<file path="config.mk">
export PLATFORM = ihp-sg13g2
export DESIGN_NAME = lsu_rmw32_flat
export DESIGN_NICKNAME = d
export VERILOG_FILES = /design/src/rtl/lsu_pkg.sv /design/src/rtl/lsu_rmw32_if.sv /design/src/rtl/lsu_lane_align.sv /design/src/rtl/lsu_rmw32.sv /design/src/flat_wrapper.sv
export SDC_FILE = /design/constraint.sdc
export NUM_CORES = 1
export LEC_CHECK = 0
export ABC_AREA = 1
export BUFFER_PORTS_ARGS = -buffer_cell sg13g2_buf_4
export CAP_MARGIN = 15
export CORE_MARGIN = 22
export CORE_UTILIZATION = 48
export CTS_BUF_LIST = sg13g2_buf_2
export DETAILED_ROUTE_END_ITERATION = 10
export PLACE_DENSITY = 0.75
export SLEW_MARGIN = 10
export SYNTH_ARGS = -nofsm -noshare
export SYNTH_HDL_FRONTEND = slang
export SYNTH_HIERARCHICAL = 1
export SYNTH_SLANG_ARGS = --single-unit
</file>
<file path="constraint.sdc">
create_clock -name CLK -period 3.01 [get_ports CLK]
set_clock_uncertainty 0.15 [all_clocks]
set_input_delay 0 -clock CLK [delete_from_list [all_inputs] [get_ports CLK]]
set_output_delay 0 -clock CLK [all_outputs]
set_load 0.01 [all_outputs]
</file>
<file path="src/rtl/lsu_pkg.sv">
// Shared types, encodings and helpers for the lsu_rmw32 load/store sequencer.
package lsu_pkg;
    localparam int ADDR_W = 32;
    localparam int DATA_W = 32;
    localparam int LANES  = DATA_W / 8;

    typedef enum logic [1:0] {S_IDLE, S_READ, S_WRITE, S_RESP} state_t;

    localparam logic [1:0] SZ_B = 2'd0;
    localparam logic [1:0] SZ_H = 2'd1;
    localparam logic [1:0] SZ_W = 2'd2;

    localparam logic [1:0] EXC_NONE     = 2'd0;
    localparam logic [1:0] EXC_MISALIGN = 2'd1;
    localparam logic [1:0] EXC_ACCESS   = 2'd2;

    // One bit per byte lane touched by an access of this size at this offset.
    function automatic logic [LANES-1:0] byte_mask(input logic [1:0] size, input logic [1:0] off);
        logic [LANES-1:0] base;
        case (size)
            SZ_B:    base = LANES'(1);
            SZ_H:    base = LANES'(3);
            default: base = '1;
        endcase
        return base << off;
    endfunction

    function automatic logic misaligned(input logic [1:0] size, input logic [1:0] off);
        return (size == SZ_H && off[0]) || (size == SZ_W && off != 2'b00) || (size == 2'd3);
    endfunction
endpackage

</file>
<file path="src/rtl/lsu_rmw32_if.sv">
// Request/response and data-memory port bundle for lsu_rmw32.
interface lsu_rmw32_if;
    import lsu_pkg::*;

    logic              req_valid;
    logic              req_ready;
    logic              req_is_store;
    logic [1:0]        req_size;
    logic              req_signed;
    logic [ADDR_W-1:0] req_addr;
    logic [DATA_W-1:0] req_wdata;
    logic              rsp_valid;
    logic              rsp_ready;
    logic [DATA_W-1:0] rsp_data;
    logic [1:0]        rsp_exc;
    logic [ADDR_W-1:0] mem_read_address;
    logic [DATA_W-1:0] mem_read_data;
    logic              mem_read_exception;
    logic              mem_write_enable;
    logic [ADDR_W-1:0] mem_write_address;
    logic [DATA_W-1:0] mem_write_data;
    logic              mem_write_exception;

    // slave: the LSU itself; master: execute stage plus memory
    modport slave (
        input  req_valid, req_is_store, req_size, req_signed, req_addr, req_wdata,
        input  rsp_ready, mem_read_data, mem_read_exception, mem_write_exception,
        output req_ready, rsp_valid, rsp_data, rsp_exc,
        output mem_read_address, mem_write_enable, mem_write_address, mem_write_data
    );
    modport master (
        output req_valid, req_is_store, req_size, req_signed, req_addr, req_wdata,
        output rsp_ready, mem_read_data, mem_read_exception, mem_write_exception,
        input  req_ready, rsp_valid, rsp_data, rsp_exc,
        input  mem_read_address, mem_write_enable, mem_write_address, mem_write_data
    );
endinterface

</file>
<file path="src/rtl/lsu_lane_align.sv">
// Combinational lane logic: load extraction with sign/zero extension and sub-word store merge.
module lsu_lane_align
    import lsu_pkg::*;
(
    input  logic [DATA_W-1:0] word,
    input  logic [1:0]        off,
    input  logic [1:0]        size,
    input  logic              sgn,
    input  logic [DATA_W-1:0] wdata,
    output logic [DATA_W-1:0] load_val,
    output logic [DATA_W-1:0] merged
);
    logic [DATA_W-1:0] rshift;
    logic [DATA_W-1:0] wshift;
    logic [LANES-1:0]  lane_en;

    assign rshift  = word >> {off, 3'b000};
    assign wshift  = wdata << {off, 3'b000};
    assign lane_en = byte_mask(size, off);

    always_comb begin
        load_val = rshift;
        case (size)
            SZ_B:    load_val = {{(DATA_W-8){sgn & rshift[7]}}, rshift[7:0]};
            SZ_H:    load_val = {{(DATA_W-16){sgn & rshift[15]}}, rshift[15:0]};
            default: load_val = rshift;
        endcase
    end

    genvar gi;
    generate
        for (gi = 0; gi < LANES; gi++) begin : g_lane
            assign merged[8*gi +: 8] = lane_en[gi] ? wshift[8*gi +: 8] : word[8*gi +: 8];
        end
    endgenerate
endmodule

</file>
<file path="src/rtl/lsu_rmw32.sv">
// Load/store sequencer with read-modify-write for sub-word stores.
// LSU_WORD_STORE_BYPASS_EN: aligned word stores skip the read and write req_wdata directly.
module lsu_rmw32
    import lsu_pkg::*;
(
    input  logic        CLK,
    input  logic        RESET,
    lsu_rmw32_if.slave  bus
);
    state_t            state_reg, state_next;
    logic [ADDR_W-1:0] addr_reg;
    logic [1:0]        off_reg;
    logic [1:0]        size_reg;
    logic              signed_reg;
    logic              store_reg;
    logic [DATA_W-1:0] wdata_reg;
    logic [DATA_W-1:0] word_reg;
    logic [DATA_W-1:0] rsp_data_reg, rsp_data_next;
    logic [1:0]        rsp_exc_reg, rsp_exc_next;
    logic              accept;
    logic              bypass;
    logic [DATA_W-1:0] align_word;
    logic [DATA_W-1:0] load_val;
    logic [DATA_W-1:0] merged;

    assign bus.req_ready = (state_reg == S_IDLE) && !RESET;
    assign accept        = bus.req_valid && bus.req_ready;

`ifdef LSU_WORD_STORE_BYPASS_EN
    assign bypass = bus.req_is_store && (bus.req_size == SZ_W);
`else
    assign bypass = 1'b0;
`endif

    // Live memory data during READ, captured word during WRITE.
    assign align_word = (state_reg == S_READ) ? bus.mem_read_data : word_reg;

    lsu_lane_align u_align (
        .word     (align_word),
        .off      (off_reg),
        .size     (size_reg),
        .sgn      (signed_reg),
        .wdata    (wdata_reg),
        .load_val (load_val),
        .merged   (merged)
    );

    always_comb begin
        state_next    = state_reg;
        rsp_data_next = rsp_data_reg;
        rsp_exc_next  = rsp_exc_reg;
        case (state_reg)
            S_IDLE: begin
                if (accept) begin
                    rsp_data_next = '0;
                    rsp_exc_next  = EXC_NONE;
                    if (misaligned(bus.req_size, bus.req_addr[1:0])) begin
                        state_next   = S_RESP;
                        rsp_exc_next = EXC_MISALIGN;
                    end else if (bypass) begin
                        state_next = S_WRITE;
                    end else begin
                        state_next = S_READ;
                    end
                end
            end
            S_READ: begin
                if (bus.mem_read_exception) begin
                    state_next   = S_RESP;
                    rsp_exc_next = EXC_ACCESS;
                end else if (store_reg) begin
                    state_next = S_WRITE;
                end else begin
                    state_next    = S_RESP;
                    rsp_data_next = load_val;
                end
            end
            S_WRITE: begin
                state_next   = S_RESP;
                rsp_exc_next = bus.mem_write_exception ? EXC_ACCESS : EXC_NONE;
            end
            S_RESP: begin
                if (bus.rsp_ready) begin
                    state_next = S_IDLE;
                end
            end
            default: state_next = S_IDLE;
        endcase
    end

    always_ff @(posedge CLK or posedge RESET) begin
        if (RESET) begin
            state_reg    <= S_IDLE;
            addr_reg     <= '0;
            off_reg      <= '0;
            size_reg     <= '0;
            signed_reg   <= 1'b0;
            store_reg    <= 1'b0;
            wdata_reg    <= '0;
            word_reg     <= '0;
            rsp_data_reg <= '0;
            rsp_exc_reg  <= EXC_NONE;
        end else begin
            state_reg    <= state_next;
            rsp_data_reg <= rsp_data_next;
            rsp_exc_reg  <= rsp_exc_next;
            if (accept) begin
                addr_reg   <= {bus.req_addr[ADDR_W-1:2], 2'b00};
                off_reg    <= bus.req_addr[1:0];
                size_reg   <= bus.req_size;
                signed_reg <= bus.req_signed;
                store_reg  <= bus.req_is_store;
                wdata_reg  <= bus.req_wdata;
            end
            if (state_reg == S_READ) begin
                word_reg <= bus.mem_read_data;
            end
        end
    end

    assign bus.rsp_valid         = (state_reg == S_RESP);
    assign bus.rsp_data          = rsp_data_reg;
    assign bus.rsp_exc           = rsp_exc_reg;
    assign bus.mem_read_address  = addr_reg;
    assign bus.mem_write_address = addr_reg;
    assign bus.mem_write_data    = merged;
    assign bus.mem_write_enable  = (state_reg == S_WRITE) && !bus.mem_write_exception;
endmodule

</file>
<file path="src/flat_wrapper.sv">
// flat-port wrapper written by rule: the top's interface ports become plain ports
module lsu_rmw32_flat import lsu_pkg::*;
  (CLK, RESET, bus_req_valid, bus_req_is_store, bus_req_size, bus_req_signed, bus_req_addr, bus_req_wdata, bus_rsp_ready, bus_mem_read_data, bus_mem_read_exception, bus_mem_write_exception, bus_req_ready, bus_rsp_valid, bus_rsp_data, bus_rsp_exc, bus_mem_read_address, bus_mem_write_enable, bus_mem_write_address, bus_mem_write_data);
  lsu_rmw32_if bus_i ();
  input  logic CLK;
  input  logic RESET;
  input wire logic [$bits(bus_i.req_valid)-1:0] bus_req_valid;
  input wire logic [$bits(bus_i.req_is_store)-1:0] bus_req_is_store;
  input wire logic [$bits(bus_i.req_size)-1:0] bus_req_size;
  input wire logic [$bits(bus_i.req_signed)-1:0] bus_req_signed;
  input wire logic [$bits(bus_i.req_addr)-1:0] bus_req_addr;
  input wire logic [$bits(bus_i.req_wdata)-1:0] bus_req_wdata;
  input wire logic [$bits(bus_i.rsp_ready)-1:0] bus_rsp_ready;
  input wire logic [$bits(bus_i.mem_read_data)-1:0] bus_mem_read_data;
  input wire logic [$bits(bus_i.mem_read_exception)-1:0] bus_mem_read_exception;
  input wire logic [$bits(bus_i.mem_write_exception)-1:0] bus_mem_write_exception;
  output wire logic [$bits(bus_i.req_ready)-1:0] bus_req_ready;
  output wire logic [$bits(bus_i.rsp_valid)-1:0] bus_rsp_valid;
  output wire logic [$bits(bus_i.rsp_data)-1:0] bus_rsp_data;
  output wire logic [$bits(bus_i.rsp_exc)-1:0] bus_rsp_exc;
  output wire logic [$bits(bus_i.mem_read_address)-1:0] bus_mem_read_address;
  output wire logic [$bits(bus_i.mem_write_enable)-1:0] bus_mem_write_enable;
  output wire logic [$bits(bus_i.mem_write_address)-1:0] bus_mem_write_address;
  output wire logic [$bits(bus_i.mem_write_data)-1:0] bus_mem_write_data;
  assign bus_i.req_valid = bus_req_valid;
  assign bus_i.req_is_store = bus_req_is_store;
  assign bus_i.req_size = bus_req_size;
  assign bus_i.req_signed = bus_req_signed;
  assign bus_i.req_addr = bus_req_addr;
  assign bus_i.req_wdata = bus_req_wdata;
  assign bus_i.rsp_ready = bus_rsp_ready;
  assign bus_i.mem_read_data = bus_mem_read_data;
  assign bus_i.mem_read_exception = bus_mem_read_exception;
  assign bus_i.mem_write_exception = bus_mem_write_exception;
  assign bus_req_ready = bus_i.req_ready;
  assign bus_rsp_valid = bus_i.rsp_valid;
  assign bus_rsp_data = bus_i.rsp_data;
  assign bus_rsp_exc = bus_i.rsp_exc;
  assign bus_mem_read_address = bus_i.mem_read_address;
  assign bus_mem_write_enable = bus_i.mem_write_enable;
  assign bus_mem_write_address = bus_i.mem_write_address;
  assign bus_mem_write_data = bus_i.mem_write_data;
  lsu_rmw32 u_core (.CLK(CLK), .RESET(RESET), .bus(bus_i));
endmodule
</file>
==> results of run 1 <==
==> power by group <==
group	switching [mW]	total, mW	internal, mW
logic	2.26	4.56	2.30
clock network	0.480	0.808	0.328
registers	0.365	3.91	3.54
==> cell usage in the layout (no fill, tap or decap) <==
cell	n
nand2_1	238
buf_4	234
dlygate4sd3_1	213
dfrbpq_1	136
o21ai_1	124
inv_1	108
buf_1	106
nand3_1	90
buf_2	49
mux2_1	39
nand2_2	32
nor2b_1	32
nor2_1	29
a21oi_1	15
nand2b_1	8
a21o_1	8
tielo	4
inv_2	4
nor2_2	4
nor3_1	2
and2_1	2
a21oi_2	2
nor3_2	1
nand3b_1	1
==> per-layer routing <==
layer / global-route usage (%) / up-vias / routed length, um / share of wire (%)
Metal4: 0.584 / 6 / 2310 / 5.6
Metal2: 31.1 / 3910 / 22200 / 54
Metal3: 16.8 / 307 / 16500 / 40
Metal5: 0 / - / 58 / 0.14
Metal1: - / 4156 / - / -
==> synthesized netlist by cell type, types with 4 or more instances <==
| cell type | n | area share (%) |
|---|---|---|
| a21o_1 | 8 | 0.72 |
| a21oi_1 | 15 | 0.96 |
| buf_1 | 41 | 2.1 |
| buf_2 | 22 | 1.4 |
| buf_4 | 12 | 1.2 |
| buf_8 | 21 | 3.5 |
| dfrbpq_1 | 136 | 47 |
| inv_1 | 100 | 3.9 |
| inv_2 | 4 | 0.21 |
| mux2_1 | 39 | 5.0 |
| nand2_1 | 238 | 12 |
| nand2_2 | 32 | 2.5 |
| nand2b_1 | 8 | 0.51 |
| nand3_1 | 90 | 5.8 |
| nor2_1 | 29 | 1.5 |
| nor2_2 | 4 | 0.31 |
| nor2b_1 | 32 | 2.1 |
| o21ai_1 | 124 | 8.0 |
==> stage by stage <==
step                      util [%]  setup WS [ps]
after floorplan                  -            330
after global placement        58.7           1030
after detailed placement      58.7            891
after CTS                     71.7            670
after global routing          72.3            400
final                         72.3            590
==> cell type report <==
type | instances | share of cell area [%]
tie | 4 | 0.138
clock buffer | 49 | 2.11
timing repair buffer | 553 | 36.3
multi-input combinational | 627 | 26.9
sequential | 136 | 31.6
clock inverter | 8 | 0.207
inverter | 104 | 2.72
==> tightest hold or removal path, delay by kind of cell <==
kind,cells,cell delay (ps)
mux,1,150
buf+inv,2,440
==> logic make-up after synthesis <==
kind of cell           Yosys count
and+or+nand+nor                439
buffers and inverters          201
muxes                           39
DFF                            136
other                            1
AOI/OAI and AO/OA              149
==> worst min-delay path by stage <==
| stage | from | end | slack (ps) | depth (start not counted) |
|---|---|---|---|---|
| after global placement | bus_req_addr[20] | u_core/bus.mem_read_address[20] | 20 | 3 |
| after detailed placement | bus_req_addr[17] | u_core/bus.mem_read_address[17] | 20 | 3 |
| after CTS | bus_mem_read_data[10] | u_core/word_reg[10] | 0.7 | 3 |
| after global routing | bus_mem_read_data[4] | u_core/word_reg[4] | 7 | 3 |
| final | bus_mem_read_data[31] | u_core/word_reg[31] | 50 | 3 |
| after floorplan | RESET | bus_req_ready | -120 | 1 |
==> what timing repair did <==
| item | 4_1_cts | 5_1_grt |
|---|---|---|
| hold buffers | 203 | 10 |
| setup buffers | 0 | 0 |
| hold endpoints to repair | 138 | 10 |
==> impl_metrics.ini, run 1 <==
[timing]
tns_ps = 0
setup_viol = 0
grt_setup_unrepaired = no
fin_crit_sh_pct = 80.4
fin_crit_ps = 2420
slew-limit-headroom_pct = 85.6
tightest_slew_ps = 361
drv_fanout = 1
hold_ws_ps = 47.3
final_hold_viol_count = 0
drv_slew = 0
fmax_mhz = 413

[worst_setup_path]
path_cells = inv_1 -> nand2_1 -> buf_1 -> buf_1 -> buf_1 -> mux2_1 -> inv_1 -> o21ai_1 -> buf_4
end_kind = output port
start_kind = register
slowest_delay_ps = 260
crit_top_cell = buf_1
crit_cells = 9
worstPathArrival_ps = 2270
rr_startpoint = u_core/state_reg[1]
critPathLaunch = u_core/state_reg[1]
rr_worst_depth = 13
crit_family = buffers and inverters
r2r_slack_ps = 820
critPathMaxFanout = 8
r2r_end = u_core/bus.rsp_data[17]
path_class = reg -> out
critical_path_buf_inv_count = 6
endpoint = bus_mem_write_data[5]
required_ps = 2860
slowest_stage = dfrbpq_1

[route]
drtIter0Drc = 598
drtAntennaViolNets = 0
vias_per_cell = 5.66
drc = 0
via_count = 8379
routed_wl_mm = 41.2
dr.pass1.iters = 5
wire_per_inst_um = 27.8

[floorplan]
die_h_um = 216
core_area_um2 = 29100
io-pin-count = 239
rows = 45
initial_core_util_pct = 48.5
die_w_um = 216
die_area_um2 = 46500
n_tap_cell = 0

[logic_synthesis]
yosysSeqAreaShare_pct = 47.2
synth_comb_area_leader = simple AND/OR/NAND/NOR gates
syn-instance-count = 965
synthMuxAreaShare_pct = 5.01
yosysWarnings = 5
ys.flop_type = dfrbpq_1
synth.avg_cell_area_um2 = 14.6
synth_xor_area_share_pct = 0
synthSimpleGateAreaFrac_pct = 25.3
synth_area_um2 = 14100
synth-compound-area-share_pct = 9.85
ys_types = 25
ys_ff_latch = 136

[pwr]
p_leak_nw = 712
powerDensity_nw_per_um2 = 440
ir_drop_v = 0.0183
power_mw = 9.28

[finish]
seqCellArea_um2 = 6660
fin_cells = 1481
drive_above_1_share_pct = 22.0
layout.nets = 1581
diodes = 0
design_area_um2 = 21100
multi_input_area_um2 = 5670
nFillCells = 1289
syn2layout_area_growth_pct = 49.1

[global_routing]
grt_util_all_layers_pct = 11.7
grt.overflow.total = 0
grt_antenna_before_repair = 0
grt_max_degree = 17
grt_pass1_vias = 8329
grt_pass1_wl_mm = 60.4

[run_status]
violations = fanout limit
status = complete, but fails checks

[placement]
place.port_buffers = 234
place.gp.congestion = 0.600
hpwlAfterDp_mm = 28.0
dpl_cell_area_um2 = 17100
post-place-cells = 1211

[clocking]
cts_tree = done
cts_root_buffer = buf_2
clock_path_buffers = 3
clkSinkCount = 136
cts_made_buffers = 49
ctsHtreeMaxLevel = 5
worstSkewPairLatency_ps = 440
cts_resized = 0
clkSlewWorstSetupHoldPaths_ps = 60

[worst_hold_path]
min_path_type = in -> reg

[flow_run]
cap_violations = 0
(Power assumes the default switching activity.)
==> run 2: changes to the inputs <==
- clock period: 3.01 -> 2.24 ns (I/O delays scaled with it)
==> run 2 against run 1 <==
Effect of this change: the flow still finishes with violations (fanout limit); critical path depth unchanged; count of clock-buffer cells in the layout unchanged; cell count up 0.95%; non-clock buffer count up 14; via count up 1.3%; die area unchanged; critical endpoint is now u_core/bus.rsp_exc[1].
==> impl_metrics.ini, run 2 (same netlist as run 1, synthesis figures left out) <==
[placement]
place.port_buffers = 234
hpwlAfterDp_mm = 28.1
place.gp.congestion = 0.602
post-place-cells = 1218

[route]
wl_metal2_mm = 22.2
vias_per_cell = 5.67
wire_per_inst_um = 27.7
dr.pass1.iters = 5
wl_metal4_mm = 2.59
drc = 0
drtAntennaViolNets = 0
via_count = 8484
drtIter0Drc = 529
wl_metal3_mm = 16.7
routed_wl_mm = 41.5

[finish]
syn2layout_area_growth_pct = 50.5
fin_cells = 1495
drive_above_1_share_pct = 22.7
layout_commonest_cell = nand2_1
diodes = 0
final_cell_mix = 237 x nand2_1, 234 x buf_4, 220 x dlygate4sd3_1, 134 x dfrbpq_1, 124 x o21ai_1
seqCellArea_um2 = 6670
multi_input_area_um2 = 5680
layout.nets = 1595
nFillCells = 1272

[timing]
fin_crit_sh_pct = 95.1
drv_slew = 0
tightest_slew_ps = 364
slew-limit-headroom_pct = 85.5
fmax_mhz = 469
final_hold_viol_count = 0
fin_crit_ps = 2130
setup_viol = 0
drv_fanout = 1

[worst_setup_path]
required_ps = 2410
critPathLaunch = u_core/state_reg[1]
start_kind = register
critPathMaxFanout = 6
worstPathArrival_ps = 2300
path_class = reg -> reg
rr_startpoint = u_core/state_reg[1]
rr_worst_depth = 9
end_kind = register

[floorplan]
die_w_um = 216
die_h_um = 216
die_area_um2 = 46500
n_tap_cell = 0
core_area_um2 = 29100
rows = 45
initial_core_util_pct = 48.5
io-pin-count = 239

[worst_hold_path]
whs_path_depth = 3
min_from = bus_mem_read_data[27]
min_path_type = in -> reg

[clocking]
ctsHtreeMaxLevel = 5
cts_tree = done
clkSinkCount = 136
clock_path_buffers = 3
cts_made_buffers = 49
cts_root_buffer = buf_2
cts_setup_buffers = 0
worstSkewPairLatency_ps = 460
clkSlewWorstSetupHoldPaths_ps = 50

[pwr]
powerDensity_nw_per_um2 = 588
p_leak_nw = 702
ir_drop_v = 0.0303
power_mw = 12.5

[global_routing]
grt.overflow.total = 0
grt_util_all_layers_pct = 11.8
grt_max_degree = 17
grt_pass1_vias = 8518
grt_antenna_before_repair = 0
grt_pass1_wl_mm = 61.2

[run_status]
violations = fanout limit
status = complete, but fails checks

[flow_run]
cap_violations = 0
## run 2: layer usage
metal	global-route usage [%]	part of all wire (%)	vias to the layer above
Metal3	16.7	40	343
Metal2	31.7	53	3949
Metal4	0.632	6.2	4
Metal1	-	-	4188
Metal5	0	0.036	-
## run 2: through the flow
stage | hold WS [ps] | setup WS (ps) | instance area [um2] | utilization, % | TNS [ps]
2_1_floorplan | -118 | 638 | 14200 | - | 0
3_3_place_gp | 23.8 | 319 | 17200 | 58.9 | 0
3_5_place_dp | 24.8 | 251 | 17200 | 58.9 | 0
4_1_cts | 5.13 | 11.0 | 21000 | 72.2 | 0
5_1_grt | 1.01 | -4.11 | 21300 | 72.9 | -4.11
6_report | 62.6 | 109 | 21300 | 72.9 | 0
## run 2: what timing repair did
| item | 4_1_cts | 5_1_grt |
|---|---|---|
| gates resized for setup | 1 | 9 |
| hold endpoints to repair | 143 | 12 |
| setup endpoints to repair | 5 | 23 |
| hold buffers | 208 | 12 |
## run 2: path summary, 6_finish.rpt
check / end / slack [ps]
setup / recovery: u_core/bus.rsp_exc[1] / 110
setup reg to reg: u_core/bus.rsp_exc[1] / 110
hold reg to reg: u_core/wdata_reg[26] / 150
min in group asynchronous: u_core/wdata_reg[15] / 120
hold / removal: u_core/word_reg[27] / 60
max in group asynchronous: u_core/wdata_reg[0] / 1120
## run 2: cell type report
class                           count  area share (%)
Clock buffer                       49            2.09
Multi-Input combinational cell    627            26.7
Inverter                          104            2.71
Clock inverter                      8           0.205
Sequential cell                   136            31.4
Timing Repair Buffer              567            36.8
Tie cell                            4           0.137
## run 2: worst max-delay path: stages (launching register included)
cell           delay, ps
dfrbpq_1             230
nor2_1               150
o21ai_1              120
dlygate4sd3_1        440
nand2_1               80
inv_1                 60
nand2_1               30
dlygate4sd3_1        360
nand2_1               40
dlygate4sd3_1        370
## run 2: where the power goes
part | switching (mW) | total (mW) | internal (mW)
logic | 3.04 | 6.17 | 3.12
clock network | 0.620 | 1.06 | 0.440
registers | 0.506 | 5.27 | 4.77
==> run 3: changes to the inputs <==
- CELL_PAD_IN_SITES_DETAIL_PLACEMENT: not set -> 1
- CELL_PAD_IN_SITES_GLOBAL_PLACEMENT: not set -> 1
- CORE_UTILIZATION: 48 -> 42
- PLACE_DENSITY: 0.75 -> not set
- PLACE_DENSITY_LB_ADDON: not set -> 0.1
==> run 3 against run 2 <==
Effect of this change: the flow still finishes with violations (fanout limit); non-clock buffer count shrank 19; wire length grew 9.7%; cell count shrank 1.3%; core utilization shrank 9.8 points; combinational power is essentially flat; global-route usage shrank 0.30 points; die area grew 11%; highest routed layer is now Metal4.
==> impl_metrics.ini, run 3 (same netlist as run 1, synthesis figures left out) <==
[global_routing]
grt_pass1_vias = 8857
grt_antenna_before_repair = 0
grt.metal3_usage_pct = 17.0
grt_util_all_layers_pct = 11.5
grt_pass1_wl_mm = 67.2
grt.metal4_usage_pct = 0
grt-busiest-layer = Metal2
grt.overflow.total = 0
grtUsagemetal2_pct = 30.6
grt_max_degree = 17

[route]
wire_per_inst_um = 30.8
drtAntennaViolNets = 0
routed_wl_mm = 45.5
drc = 0
dr.pass1.iters = 5
via_count = 8255
drtIter0Drc = 431
vias_per_cell = 5.59

[timing]
final_hold_viol_count = 0
tightest_slew_ps = 423
slew-limit-headroom_pct = 83.1
grt_setup_unrepaired = yes
drv_fanout = 1
fmax_mhz = 455
fin_crit_sh_pct = 98.0
setup_viol = 0
drv_slew = 0
fin_crit_ps = 2200

[worst_hold_path]
min_path_type = in -> reg

[worst_setup_path]
path_class = reg -> reg
crit_family = buffers and inverters
path_cells = nor2_1 -> o21ai_1 -> dlygate4sd3_1 -> nand2_1 -> inv_1 -> nand2_1 -> dlygate4sd3_1 -> nand2_1 -> dlygate4sd3_1
critical_path_buf_inv_count = 4
start_kind = register
slowest_stage = dlygate4sd3_1
required_ps = 2420
critPathMaxFanout = 6
end_kind = register
slowest_delay_ps = 430
worstPathArrival_ps = 2370

[clocking]
cts_setup_buffers = 0
clkSinkCount = 136
clkSlewWorstSetupHoldPaths_ps = 70
worstSkewPairLatency_ps = 460
cts_root_buffer = buf_2
cts_made_buffers = 49
cts_tree = done
clock_path_buffers = 3
ctsHtreeMaxLevel = 5

[pwr]
ir_drop_v = 0.0354
powerDensity_nw_per_um2 = 599
clkPwrFrac_pct = 8.7
comb_power_share_pct = 49.2
p_leak_nw = 796
switching_power_mw = 4.37
seq_power_share_pct = 42.0
p_int_mw = 8.19
swShare_pct = 34.8

[finish]
diodes = 0
drive_above_1_share_pct = 23.2
final_cell_mix = 237 x nand2_1, 236 x buf_4, 199 x dlygate4sd3_1, 134 x dfrbpq_1, 124 x o21ai_1
syn2layout_area_growth_pct = 48.3
layout_commonest_cell = nand2_1
fin_cells = 1476
multi_input_area_um2 = 5680
fin_util_pct = 63.1
nFillCells = 2204
layout.nets = 1576
seqCellArea_um2 = 6670

[flow_run]
cap_violations = 0

[placement]
place.port_buffers = 234
place.gp.congestion = 0.593
post-place-cells = 1220
hpwlAfterDp_mm = 31.1

[run_status]
status = complete, but fails checks
violations = fanout limit

[floorplan]
die_h_um = 227
die_area_um2 = 51700
die_w_um = 227
core_area_um2 = 33200
n_tap_cell = 0
rows = 48
initial_core_util_pct = 42.6
io-pin-count = 239
## run 3: cell count changes in the layout (fill, tap and decap cells not counted), sizes merged
cell         before  now
buf             396  398
dlygate4sd3     220  199
## run 3: power groups by stage
stage	sequential, mW	combinational, mW	clock [mW]
after global placement	5.27	5.65	0
after detailed placement	5.28	5.74	0
after global routing	5.35	6.73	1.22
final	5.28	6.18	1.10
after CTS	5.24	6.05	1.08
after floorplan	5.21	3.24	0
## run 3: path summary, 6_finish.rpt
path / from / endpoint / slack [ps] / cells past startpoint
max in group asynchronous: RESET / u_core/word_reg[12] / 1170 / 6
hold reg to reg: u_core/wdata_reg[29] / u_core/wdata_reg[29] / 150 / 2
setup reg to reg: u_core/state_reg[1] / u_core/bus.rsp_exc[1] / 40 / 9
setup / recovery: u_core/state_reg[1] / u_core/bus.rsp_exc[1] / 40 / 9
min in group asynchronous: RESET / u_core/wdata_reg[26] / 80 / 3
hold / removal: bus_mem_read_data[4] / u_core/word_reg[4] / 50 / 3
## run 3: per-stage QoR
stage | setup slack, ps | TNS, ps | area, um2 | power, mW | hold WS (ps)
global route | -27.7 | -70.5 | 20900 | 13.3 | -9.57
detailed placement | 236 | 0 | 17200 | 11.0 | 27.5
CTS | 7.37 | 0 | 20700 | 12.4 | 0.412
finish | 43.8 | 0 | 20900 | 12.6 | 45.2
global placement | 307 | 0 | 17200 | 10.9 | 24.7
floorplan | 638 | 0 | 14200 | 8.45 | -118
## run 3: worst reg2reg max path, delay by kind of cell, from the launching register on
kind            cells  stage delay [ps]
buf+inv             4             1250
simple gates        4              330
flops               1              240
compound gates      1              130
## run 3: metal layers
layer   up-vias  wire length (um)
Metal3      138             18900
Metal2     3976             25800
Metal5        -                 0
Metal4        0               802
Metal1     4141                 -
## run 3: cell type report
| class | count | area share, % |
|---|---|---|
| Multi-Input combinational cell | 627 | 27.1 |
| Clock inverter | 8 | 0.208 |
| Tie cell | 4 | 0.139 |
| Inverter | 104 | 2.75 |
| Sequential cell | 136 | 31.8 |
| Clock buffer | 49 | 2.12 |
| Timing Repair Buffer | 548 | 35.9 |
## run 3: what timing repair did
action,4_1_cts,5_1_grt
gates resized for setup,0,8
endpoints found under the hold margin,151,12
setup endpoints to repair,0,25
hold buffers,187,12
